File: config.mk
export PLATFORM = asap7
export DESIGN_NAME = hazard_detection_unit_flat
export DESIGN_NICKNAME = d
export VERILOG_FILES = /design/src/rtl/hazard_detection_unit_if.sv /design/src/rtl/hazard_detection_unit.sv /design/src/flat_wrapper.sv
export SDC_FILE = /design/constraint.sdc
export NUM_CORES = 1
export LEC_CHECK = 0
export BUFFER_PORTS_ARGS = -buffer_cell BUFx2_ASAP7_75t_R
export CAP_MARGIN = 40
export CORE_ASPECT_RATIO = 0.75
export CORE_UTILIZATION = 37
export CORNER = BC
export CTS_CLUSTER_SIZE = 24
export DETAILED_ROUTE_END_ITERATION = 12
export SYNTH_ARGS = -nofsm -noshare
export SYNTH_HDL_FRONTEND = slang
export SYNTH_SLANG_ARGS = --single-unit
File: constraint.sdc
# times in ps, capacitances in fF
create_clock -name CLK -period 410 [get_ports CLK]
set_input_delay 61.5 -clock CLK [delete_from_list [all_inputs] [get_ports CLK]]
set_output_delay 61.5 -clock CLK [all_outputs]
set_load 2 [all_outputs]
File: src/rtl/hazard_detection_unit_if.sv
// ID-stage hazard query and the hazard unit's stall/forwarding answer.
// The pipeline drives the master side; the hazard unit is the slave.
interface hazard_detection_unit_if;
  logic        ID_VALID;
  logic [4:0]  ID_RS1;
  logic [4:0]  ID_RS2;
  logic [4:0]  ID_RD;
  logic        ID_REG_WRITE_EN;
  logic        ID_MEM_READ;
  logic        FLUSH;
  logic        STALL;
  logic [1:0]  MEM_FORWARD_EN;
  logic [1:0]  WB_FORWARD_EN;
  logic [15:0] STALL_COUNT;

  modport master (
    output ID_VALID, ID_RS1, ID_RS2, ID_RD, ID_REG_WRITE_EN, ID_MEM_READ, FLUSH,
    input  STALL, MEM_FORWARD_EN, WB_FORWARD_EN, STALL_COUNT
  );

  modport slave (
    input  ID_VALID, ID_RS1, ID_RS2, ID_RD, ID_REG_WRITE_EN, ID_MEM_READ, FLUSH,
    output STALL, MEM_FORWARD_EN, WB_FORWARD_EN, STALL_COUNT
  );
endinterface

File: src/rtl/hazard_detection_unit.sv
// Load-use stall and EX/MEM, MEM/WB forwarding selection for a 5-stage pipeline.
// Tracks EX/MEM/WB destination records and registers forwarding for the instruction entering EX.
module hazard_detection_unit (
  input  logic                   CLK,
  input  logic                   RESET,
  hazard_detection_unit_if.slave bus
);

  typedef struct packed {
    logic       valid;
    logic [4:0] rd;
    logic       we;
    logic       mem_read;
  } stage_t;

  typedef enum logic [0:0] {
    RUN    = 1'b0,
    BUBBLE = 1'b1
  } state_t;

  localparam stage_t STAGE_BUBBLE = '0;
  localparam int EX  = 0;
  localparam int MEM = 1;
  localparam int WB  = 2;

  stage_t      stage_q [3];
  stage_t      stage_d [3];
  state_t      state_q, state_d;
  logic [1:0]  mem_fwd_q, mem_fwd_d;
  logic [1:0]  wb_fwd_q, wb_fwd_d;
  logic [15:0] stall_count_q, stall_count_d;
  logic        load_use_s;
  logic        stall_s;
  logic        load_ex_s;

  function automatic logic producer_hit(input stage_t s, input logic [4:0] rs);
    return s.valid & s.we & (s.rd != 5'd0) & (s.rd == rs);
  endfunction

  // Load in EX feeding either ID source operand
  always_comb begin
    load_use_s = bus.ID_VALID & stage_q[EX].valid & stage_q[EX].mem_read &
                 (stage_q[EX].rd != 5'd0) &
                 ((stage_q[EX].rd == bus.ID_RS1) | (stage_q[EX].rd == bus.ID_RS2));
  end

  // Stall FSM; FLUSH and reset suppress the stall, which also keeps the next state at RUN
  always_comb begin
    state_d = state_q;
    stall_s = 1'b0;
    case (state_q)
      RUN: begin
        stall_s = load_use_s & ~bus.FLUSH & RESET;
        if (stall_s) begin
          state_d = BUBBLE;
        end else begin
          state_d = RUN;
        end
      end
      BUBBLE:  state_d = RUN;
      default: state_d = RUN;
    endcase
  end

  // Next stage records, forwarding selects for the instruction entering EX, stall counter
  always_comb begin
    load_ex_s    = bus.ID_VALID & ~stall_s & ~bus.FLUSH;
    stage_d[EX]  = STAGE_BUBBLE;
    stage_d[MEM] = stage_q[EX];
    stage_d[WB]  = stage_q[MEM];
    mem_fwd_d    = 2'b00;
    wb_fwd_d     = 2'b00;
    if (load_ex_s) begin
      stage_d[EX] = '{valid: 1'b1, rd: bus.ID_RD, we: bus.ID_REG_WRITE_EN,
                      mem_read: bus.ID_MEM_READ};
      // A load in EX has no result yet; the stall path covers it instead
      mem_fwd_d[0] = producer_hit(stage_q[EX], bus.ID_RS1) & ~stage_q[EX].mem_read;
      mem_fwd_d[1] = producer_hit(stage_q[EX], bus.ID_RS2) & ~stage_q[EX].mem_read;
      wb_fwd_d[0]  = producer_hit(stage_q[MEM], bus.ID_RS1) & ~mem_fwd_d[0];
      wb_fwd_d[1]  = producer_hit(stage_q[MEM], bus.ID_RS2) & ~mem_fwd_d[1];
    end else begin
      mem_fwd_d = 2'b00;
      wb_fwd_d  = 2'b00;
    end
    if (stall_s && (stall_count_q != 16'hFFFF)) begin
      stall_count_d = stall_count_q + 16'd1;
    end else begin
      stall_count_d = stall_count_q;
    end
  end

  // State registers with synchronous active-low reset
  always_ff @(posedge CLK) begin
    if (!RESET) begin
      for (int i = 0; i < 3; i++) begin
        stage_q[i] <= STAGE_BUBBLE;
      end
      state_q       <= RUN;
      mem_fwd_q     <= 2'b00;
      wb_fwd_q      <= 2'b00;
      stall_count_q <= 16'd0;
    end else begin
      stage_q       <= stage_d;
      state_q       <= state_d;
      mem_fwd_q     <= mem_fwd_d;
      wb_fwd_q      <= wb_fwd_d;
      stall_count_q <= stall_count_d;
    end
  end

  assign bus.STALL          = stall_s;
  assign bus.MEM_FORWARD_EN = mem_fwd_q;
  assign bus.WB_FORWARD_EN  = wb_fwd_q;
  assign bus.STALL_COUNT    = stall_count_q;

endmodule

File: src/flat_wrapper.sv
// flat-port wrapper written by rule: the top's interface ports become plain ports
module hazard_detection_unit_flat 
  (CLK, RESET, bus_ID_VALID, bus_ID_RS1, bus_ID_RS2, bus_ID_RD, bus_ID_REG_WRITE_EN, bus_ID_MEM_READ, bus_FLUSH, bus_STALL, bus_MEM_FORWARD_EN, bus_WB_FORWARD_EN, bus_STALL_COUNT);
  hazard_detection_unit_if bus_i ();
  input  logic CLK;
  input  logic RESET;
  input wire logic [$bits(bus_i.ID_VALID)-1:0] bus_ID_VALID;
  input wire logic [$bits(bus_i.ID_RS1)-1:0] bus_ID_RS1;
  input wire logic [$bits(bus_i.ID_RS2)-1:0] bus_ID_RS2;
  input wire logic [$bits(bus_i.ID_RD)-1:0] bus_ID_RD;
  input wire logic [$bits(bus_i.ID_REG_WRITE_EN)-1:0] bus_ID_REG_WRITE_EN;
  input wire logic [$bits(bus_i.ID_MEM_READ)-1:0] bus_ID_MEM_READ;
  input wire logic [$bits(bus_i.FLUSH)-1:0] bus_FLUSH;
  output wire logic [$bits(bus_i.STALL)-1:0] bus_STALL;
  output wire logic [$bits(bus_i.MEM_FORWARD_EN)-1:0] bus_MEM_FORWARD_EN;
  output wire logic [$bits(bus_i.WB_FORWARD_EN)-1:0] bus_WB_FORWARD_EN;
  output wire logic [$bits(bus_i.STALL_COUNT)-1:0] bus_STALL_COUNT;
  assign bus_i.ID_VALID = bus_ID_VALID;
  assign bus_i.ID_RS1 = bus_ID_RS1;
  assign bus_i.ID_RS2 = bus_ID_RS2;
  assign bus_i.ID_RD = bus_ID_RD;
  assign bus_i.ID_REG_WRITE_EN = bus_ID_REG_WRITE_EN;
  assign bus_i.ID_MEM_READ = bus_ID_MEM_READ;
  assign bus_i.FLUSH = bus_FLUSH;
  assign bus_STALL = bus_i.STALL;
  assign bus_MEM_FORWARD_EN = bus_i.MEM_FORWARD_EN;
  assign bus_WB_FORWARD_EN = bus_i.WB_FORWARD_EN;
  assign bus_STALL_COUNT = bus_i.STALL_COUNT;
  hazard_detection_unit u_core (.CLK(CLK), .RESET(RESET), .bus(bus_i));
endmodule
==> results of run 1 <==
placed cells by master (no fill, tap or decap), types with 4 or more instances in the layout:
cell type	instances
OA31x2	4
OR5x1	5
DFFHQNx1	36
AND4x1	5
AND5x1	9
NOR2x1	18
AND2x4	10
AND2x2	4
OA211x2	4
XOR2x2	10
NAND2x1	5
OA21x2	6
XNOR2x1	10
BUFx2	46
INVx1	28
OR3x1	10
AND3x1	5
OR4x1	8
through the flow:
step                      total power, mW  instance area [um2]  instances
final                               0.293                 33.6        300
after global routing                0.299                 33.6        300
after CTS                           0.295                 33.6        300
after detailed placement            0.164                 32.2        292
after global placement              0.163                 32.2        292
after floorplan                     0.158                 28.6        205
power by group through the flow:
stage,clock network (mW),registers [mW],logic (mW)
after global placement,0,0.140,0.0235
after global routing,0.140,0.135,0.0246
final,0.135,0.135,0.0236
after CTS,0.136,0.135,0.0236
after floorplan,0,0.140,0.0179
after detailed placement,0,0.140,0.0236
flip-flops by register name, summed over array words and instances, names as in the netlist:
name,count
u_core.stage_d,15
u_core.state_q,1
u_core.bus.MEM_FORWARD_EN,2
u_core.bus.WB_FORWARD_EN,2
u_core.bus.STALL_COUNT,16
kinds of logic after synthesis:
group,after synthesis,share of synthesized area (%)
AND/OR/NAND/NOR,85,30.5
buffers and inverters,37,7.94
flip-flops,36,36.6
AO/OA/AOI/OAI,27,13.2
XOR/XNOR,20,11.7
worst paths after layout:
check	slack [ps]	to
setup / recovery	119	bus_STALL
hold / removal	31	u_core.stage_d[9]
hold reg to reg	40	u_core.stage_d[1]
setup reg to reg	181	u_core.bus.STALL_COUNT[3]
layer usage:
layer / track usage (%) / routed length (um) / vias to the layer above
M7: 0 / 0 / -
M6: 0 / 0 / 0
M5: 2.52 / 28 / 0
M4: 2.25 / 41 / 31
M3: 9.06 / 208 / 94
M2: 14.1 / 241 / 969
M1: - / - / 777
area by class of cell:
class,instances,area share (%)
clock buffers,7,3.69
clock inverters,1,0.304
inverters,29,3.82
multi-input cells,132,47.3
flip-flops and latches,36,31.3
well taps,54,4.69
repair buffers,41,8.91
critical path, cell delays in order (launching register included):
cell      delay, ps
DFFHQNx1         57
XNOR2x1          21
OR5x2            46
AND2x4           28
NOR2x1           13
BUFx2            17
==> metrics, run 1 <==
CORE AREA=73.6 um2; worst setup margin=between 100 and 150 ps; share of flip-flops with an asynchronous set or reset=0%; DR vias=1871; clock latency on the worst-skew pair=40 ps; IO Pins=42; worst hold margin=roughly 31 ps; P_int=roughly 0.23 mW; initial core utilization=between 30% and 40%; reg-to-reg startpoint=u_core.stage_d[12]; Storage cell area=roughly 10 um2; DP Worst Slack=149 ps; Reg power frac=46.0%; measured slew at the worst slew-check pin=roughly 79 ps; Req. time, crit path=about 350 ps; final setup fails=0; CP endpoint kind=output port; Die X=~12 um; Main synth FF type=DFFHQNx1; largest area contributor in the netlist=DFFHQNx1; Die H=around 9.6 um; sequential fraction of the synthesis area=36.6%; Max Freq=around 3400 MHz; row cnt=27; Worst Setup SP=u_core.stage_d[12]; Ys Warns=1; Core Util, Final=between 40% and 50%; CP arrival=between 200 and 250 ps; count leader, synth=DFFHQNx1; Num CTS Buffers=5; synthesis-stage register bit count=36; reg2reg path depth=5; clock skew=3.84 ps; clk slew on worst S/H paths=approximately 29 ps; Total Wirelength=520 um; worst setup path category=flip-flop to output port; Combinational Power Share=roughly 8%; top area cells in the synthesized netlist=DFFHQNx1 37%, XNOR2x1 6.1%, XOR2x2 5.6%; pwr/cell area=8720 nW/um2; area overhead of the layout relative to synthesis=17.1%; Post-Synthesis Cell Area=about 29 um2; top-area cell type share of the netlist area=36.6%; vias in the first global route=between 1.5k and 2k; P_sw=0.0638 mW; CTS tree=built; Hold Path Depth=2; Post-Syn Nets=approximately 230; Distinct cells, synth=35; Tcrit/Tclk final=a little under three quarters; Post-CTS Setup Inserts=0; setup TNS=0 ps; Initial DRT Pass Iterations=4; Sink Count=36; area of the multi-input gates=~16 um2; Clk pwr share=between 40% and 50%; All-Layer GR Usage=around 5.7%; share of layout cells above drive strength 1=about two fifths; GPL Wtd Cong=0.588; # DRC=0; beginning of the worst hold path=bus_ID_REG_WRITE_EN; commonest cells in the netlist=36 x DFFHQNx1, 28 x INVx1, 18 x NOR2x1; sw frac=21.8%; final hold vios=0; RSZ-0062 raised after global routing=false; Rel. slew slack=~75%; Antenna Nets Post-Route=0; MaxCap Viol Count=0; fin nets=approximately 270; hold-fix buffers at CTS=0; H-tree depth=2; # resized after CTS=0; hpwl dp=roughly 400 um; die area=approximately 120 um2; Tmin final=291 ps; Worst Path Max Fanout=20; Antenna Cells=0; largest net degree at the start of global routing=23; Avg Vias per Cell=between 6 and 7; syn_area_per_cell=about 0.14 um2; Leakage=21.0 nW; maximum vdd drop=~3.6 mV; Fillers=around 380; DR WL/cell=between 1.5 and 2 um; initial drt markers=approximately 70; outcome=finished, final reports clean; first-pass GRT wire length=835 um; global route total overflow=0; Min-Delay Path Class=input port to flip-flop; final slew viol count=0; Syn Inst Count=just over 200; Root Buffer=BUFx2; IO Port Bufs=41; Clock Tree Buf Depth=2; startpoint types=flip-flop
Power figures use the tool's default switching activity.
==> run 2, diff against run 1 <==
clock period = 265 ps   (was 410 ps; I/O delays follow)
==> run 2 against run 1 <==
Effect of this change: die area stayed put; sequential share of layout area is 0.41 points lower; sequential cell count stayed put; routed wire length is 3.1% higher; register-to-register slack worse by 150 ps; highest routed layer unchanged.
==> metrics, run 2 (synthesis gave the netlist of run 1 again) <==
MaxCap Viol Count=0 (unchanged); final hold vios=0 (unchanged); Req. time, crit path=225 ps (was 349 ps); Leakage=22.4 nW (was 21.0 nW); Tcrit/Tclk final=approximately 97%; largest net degree at the start of global routing=21 (was 23); DR WL/cell=1.74 um (was 1.73 um); Finished Layout Cells=308 (was 300); Tmin final=approximately 260 ps; final setup fails=0 (unchanged); global route total overflow=0 (unchanged); measured slew at the worst slew-check pin=74.4 ps (was 78.9 ps); Total Wirelength=536 um (was 520 um); All-Layer GR Usage=5.55% (was 5.67%); Power, Total=0.425 mW (was 0.293 mW); startpoint types=flip-flop (unchanged); CTS tree=built (unchanged); IO Port Bufs=41 (unchanged); Root Buffer=BUFx2 (unchanged); placed cells=293 (was 292); # DRC=0 (unchanged); die area=117 um2 (unchanged); CORE AREA=73.6 um2 (unchanged); Antenna Nets Post-Route=0 (unchanged); area overhead of the layout relative to synthesis=19.5% (was 17.1%); worst setup path category=flip-flop to output port (unchanged); outcome=finished, final reports clean (unchanged); Initial DRT Pass Iterations=4 (unchanged); vias in the first global route=1831 (was 1764); CP endpoint kind=output port (unchanged); area of the multi-input gates=16.1 um2 (was 15.9 um2); clock latency on the worst-skew pair=39 ps (was 40 ps); clock skew=4.35 ps (was 3.84 ps); fin nets=274 (was 266); Rel. slew slack=76.8% (was 75.4%); Worst Path Max Fanout=10 (was 20); number of flip-flops in the largest register=16 (unchanged); final slew viol count=0 (unchanged); Final Cell Area=34.2 um2 (was 33.6 um2); placed cell areas=32.3 um2 (was 32.2 um2); worst hold margin=10.1 ps (was 31.1 ps); Clock Tree Buf Depth=2 (unchanged); share of layout cells above drive strength 1=43.7% (was 39.8%); Max Freq=slightly below 4000 MHz; Storage cell area=10.6 um2 (was 10.5 um2); row cnt=27 (unchanged); pwr/cell area=12400 nW/um2 (was 8720 nW/um2); Num CTS Buffers=5 (unchanged); Core Util, Final=46.5% (was 45.6%); most frequent cells in the layout=46 x BUFx2, 31 x DFFHQNx1, 28 x INVx1 (was 46 x BUFx2, 36 x DFFHQNx1, 28 x INVx1); IO Pins=42 (unchanged); Die X=12.2 um (unchanged); Sink Count=36 (unchanged); Fillers=376 (was 379); Min-Delay Path Class=input port to flip-flop (unchanged); clk slew on worst S/H paths=27 ps (was 29 ps); GPL Wtd Cong=0.569 (was 0.588); CP arrival=218 ps (was 229 ps); hpwl dp=394 um (was 400 um); initial drt markers=58 (was 68); commonest non-fill, non-tap cell in the layout=BUFx2 (unchanged); Avg Vias per Cell=6.18 (was 6.24); Die H=9.62 um (unchanged); DR vias=1903 (was 1871); first-pass GRT wire length=828 um (was 835 um); maximum vdd drop=5.74 mV (was 3.61 mV); H-tree depth=2 (unchanged); Antenna Cells=0 (unchanged); initial core utilization=38.9% (unchanged)
run 2: through the flow:
stage               setup TNS (ps)  worst slack [ps]
CTS                              0             0.490
global route                -0.850            -0.850
finish                           0              7.66
detailed placement               0              41.3
global placement                 0              43.3
floorplan                        0              56.3
run 2: power breakdown:
group	switching [mW]	internal [mW]	total [mW]
sequential	0.00246	0.206	0.208
clock	0.0738	0.103	0.177
combinational	0.0181	0.0215	0.0397
total	0.0944	0.331	0.425
run 2: final timing paths:
path | startpoint | endpoint | slack (ps) | cells past startpoint
setup / recovery | u_core.stage_d[11] | bus_STALL | 8 | 5
setup reg to reg | u_core.stage_d[14] | u_core.bus.STALL_COUNT[3] | 29 | 7
hold reg to reg | u_core.stage_d[9] | u_core.stage_d[1] | 40 | 1
hold / removal | bus_ID_MEM_READ | u_core.stage_d[8] | 10 | 2
run 2: what timing repair did:
item / 4_1_cts / 5_1_grt
setup buffers: 0 / 6
cloned: 0 / 1
hold buffers: 0 / 0
setup endpoints to repair: 1 / 1
pin swaps: 0 / 2
resized for setup: 3 / 3
hold endpoints to repair: 0 / 0
run 2: metal layers:
metal  track usage (%)  wire, um  share of wire, %  vias up
M4                1.97        38               7.1       28
M7                   0         0                 0        -
M1                   -         -                 -      790
M5                2.37        29               5.4        0
M2                13.7       239                45      986
M6                   0         0                 0        0
M3                9.25       229                43       99
run 2: final cells by class:
type                       count  area share (%)
inverter                      29            3.75
multi-input combinational    133            46.9
clock inverter                 1           0.213
timing repair buffer          48            10.7
clock buffer                   7            3.02
tap                           54            4.60
sequential                    36            30.9
run 2: critical path: stages, from the launching register on:
cell and delay, ps:
DFFHQNx2 55, XNOR2x1 19, OR5x2 47, AND2x6 25, NOR2x1 11, BUFx2 17
==> run 3, diff against run 2 <==
CORE_UTILIZATION = 50   (was 37)
PLACE_DENSITY = 0.77   (was not set)
==> run 3 against run 2 <==
Effect of this change: clock power is 29% lower; die area shrank 21%; global-route usage up 1.4 points; first-iteration DRC count is 29% lower; sequential share of layout area up 0.60 points; non-clock buffer count did not move; hold slack better by 1.7 ps; sequential cell count is the same; critical path depth did not move; utilization is 16 points higher; cell count shrank 2.6%; maximum frequency about the same; critical path type unchanged.
==> metrics, run 3 (synthesis gave the netlist of run 1 again) <==
final hold vios=0 (unchanged); clk slew on worst S/H paths=24 ps (was 27 ps); commonest non-fill, non-tap cell in the layout=BUFx2 (unchanged); final setup fails=0 (unchanged); # DRC=0 (unchanged); reg2reg path depth=5 (was 7); Worst Path Max Fanout=10 (unchanged); initial core utilization=53.1% (was 38.9%); DR vias=1991 (was 1903); reg-to-reg startpoint=u_core.stage_d[12] (was u_core.stage_d[14]); H-tree depth=2 (unchanged); CP endpoint kind=output port (unchanged); hpwl dp=394 um (about the same); Worst Hold Endpoint=u_core.stage_d[8] (unchanged); slowest CP cell=DFFHQNx2 (unchanged); Tcrit/Tclk final=97.0% (was 97.1%); Leakage=21.7 nW (was 22.4 nW); most frequent cells in the layout=47 x BUFx2, 31 x DFFHQNx1, 28 x INVx1 (was 46 x BUFx2, 31 x DFFHQNx1, 28 x INVx1); Hold Path Depth=2 (unchanged); outcome=finished, final reports clean (unchanged); Finished Layout Cells=300 (was 308); clock latency on the worst-skew pair=38 ps (was 39 ps); Sink Count=36 (unchanged); Antenna Nets Post-Route=0 (unchanged); share of layout cells above drive strength 1=43.7% (unchanged); GPL Wtd Cong=0.606 (was 0.569); Antenna Cells=0 (unchanged); All-Layer GR Usage=6.92% (was 5.55%); WL M4=58 um (was 38 um); setup TNS=0 ps (unchanged); Clock Tree Buf Depth=2 (unchanged); Die X=10.7 um (was 12.2 um); crit-path cells=XNOR2x1, OR5x2, AND2x6, NOR2x1, BUFx2 (unchanged); fin nets=274 (unchanged); Die H=8.56 um (was 9.62 um); Total Wirelength=523 um (was 536 um); Rel. slew slack=77.5% (was 76.8%); pwr/cell area=11100 nW/um2 (was 12400 nW/um2); wire length on M2=210 um (was 239 um); beginning of the worst hold path=bus_ID_MEM_READ (unchanged); Min-Delay Path Class=input port to flip-flop (unchanged); die area=91.9 um2 (was 117 um2); area overhead of the layout relative to synthesis=17.3% (was 19.5%); DR WL/cell=1.74 um (about the same); Avg Vias per Cell=6.64 (was 6.18); Req. time, crit path=225 ps (about the same); delay-heaviest family, CP=simple AND/OR/NAND/NOR gates (unchanged); first-pass GRT wire length=816 um (was 828 um); global route total overflow=0 (unchanged); row cnt=23 (was 27); IO Port Bufs=41 (unchanged); hold-fix buffers at CTS=0 (unchanged); CTS tree=built (unchanged); RSZ-0062 raised after global routing=false; Num CTS Buffers=5 (unchanged); MaxCap Viol Count=0 (unchanged); Max Freq=3890 MHz (about the same); Root Buffer=BUFx2 (unchanged); CP arrival=217 ps (was 218 ps); reg2reg setup slack=41 ps (was 29 ps); Initial DRT Pass Iterations=4 (unchanged); startpoint types=flip-flop (unchanged); Tmin final=257 ps (about the same); Fillers=280 (was 376); vias in the first global route=1802 (was 1831); measured slew at the worst slew-check pin=72.1 ps (was 74.4 ps); placed cells=286 (was 293); clock skew=3.06 ps (was 4.35 ps); initial drt markers=41 (was 58); largest net degree at the start of global routing=21 (unchanged); worst setup path category=flip-flop to output port (unchanged); maximum vdd drop=3.78 mV (was 5.74 mV); final slew viol count=0 (unchanged); number of flip-flops in the largest register=16 (unchanged); RR Endpoint=u_core.bus.STALL_COUNT[3] (unchanged); CORE AREA=54.0 um2 (was 73.6 um2); WL M3=227 um (was 229 um); IO Pins=42 (unchanged); Worst path max stage delay=54 ps (was 55 ps); CP bufs+invs=1 (unchanged)
==> run 3: per-stage QoR <==
step	setup WS (ps)	hold slack, ps	area (um2)	utilization, %	total power [mW]
after global routing	1.96	9.12	33.6	62.2	0.385
after floorplan	56.3	35.1	28.6	-	0.244
after detailed placement	43.3	37.6	32.2	59.6	0.254
after global placement	45.1	37.2	32.2	59.6	0.254
final	7.89	11.9	33.6	62.2	0.374
after CTS	1.88	11.0	32.9	61.0	0.373
==> run 3: what timing repair did <==
item,CTS,global route
gates resized for setup,0,6
hold endpoints to repair,0,0
setup buffers,0,5
setup endpoints to repair,0,1
==> run 3: layout make-up <==
| class | count | area, um2 | share of cell area (%) |
|---|---|---|---|
| Multi-Input combinational cell | 133 | 16.1 | 47.8 |
| Sequential cell | 36 | 10.6 | 31.5 |
| Timing Repair Buffer | 48 | 3.60 | 10.7 |
| Tap cell | 46 | 1.34 | 3.99 |
| Inverter | 29 | 1.28 | 3.82 |
| Clock buffer | 7 | 0.671 | 2.00 |
| Clock inverter | 1 | 0.0729 | 0.217 |
==> run 3: routing by layer <==
| metal | GRT usage, % | vias up | share of wire (%) |
|---|---|---|---|
| M6 | 0 | 0 | 0 |
| M1 | - | 791 | - |
| M2 | 16.3 | 1039 | 40 |
| M7 | 0 | - | 0 |
| M4 | 3.10 | 37 | 11 |
| M5 | 3.06 | 0 | 5.2 |
| M3 | 11.8 | 124 | 43 |
==> run 3: worst max-delay path by stage <==
stage,from,end,slack [ps],cells after the start
3_3_place_gp,u_core.stage_d[10],u_core.bus.STALL_COUNT[3],45,5
6_report,u_core.stage_d[11],bus_STALL,8,5
5_1_grt,u_core.stage_d[12],bus_STALL,2,5
3_5_place_dp,u_core.stage_d[12],u_core.bus.STALL_COUNT[3],43,5
2_1_floorplan,u_core.stage_d[12],u_core.bus.STALL_COUNT[3],56,6
4_1_cts,u_core.stage_d[12],bus_STALL,2,5
==> run 3: where the power goes <==
group / switching, mW / internal, mW
Sequential: 0.00256 / 0.206
Clock: 0.0684 / 0.0577
Combinational: 0.0183 / 0.0216
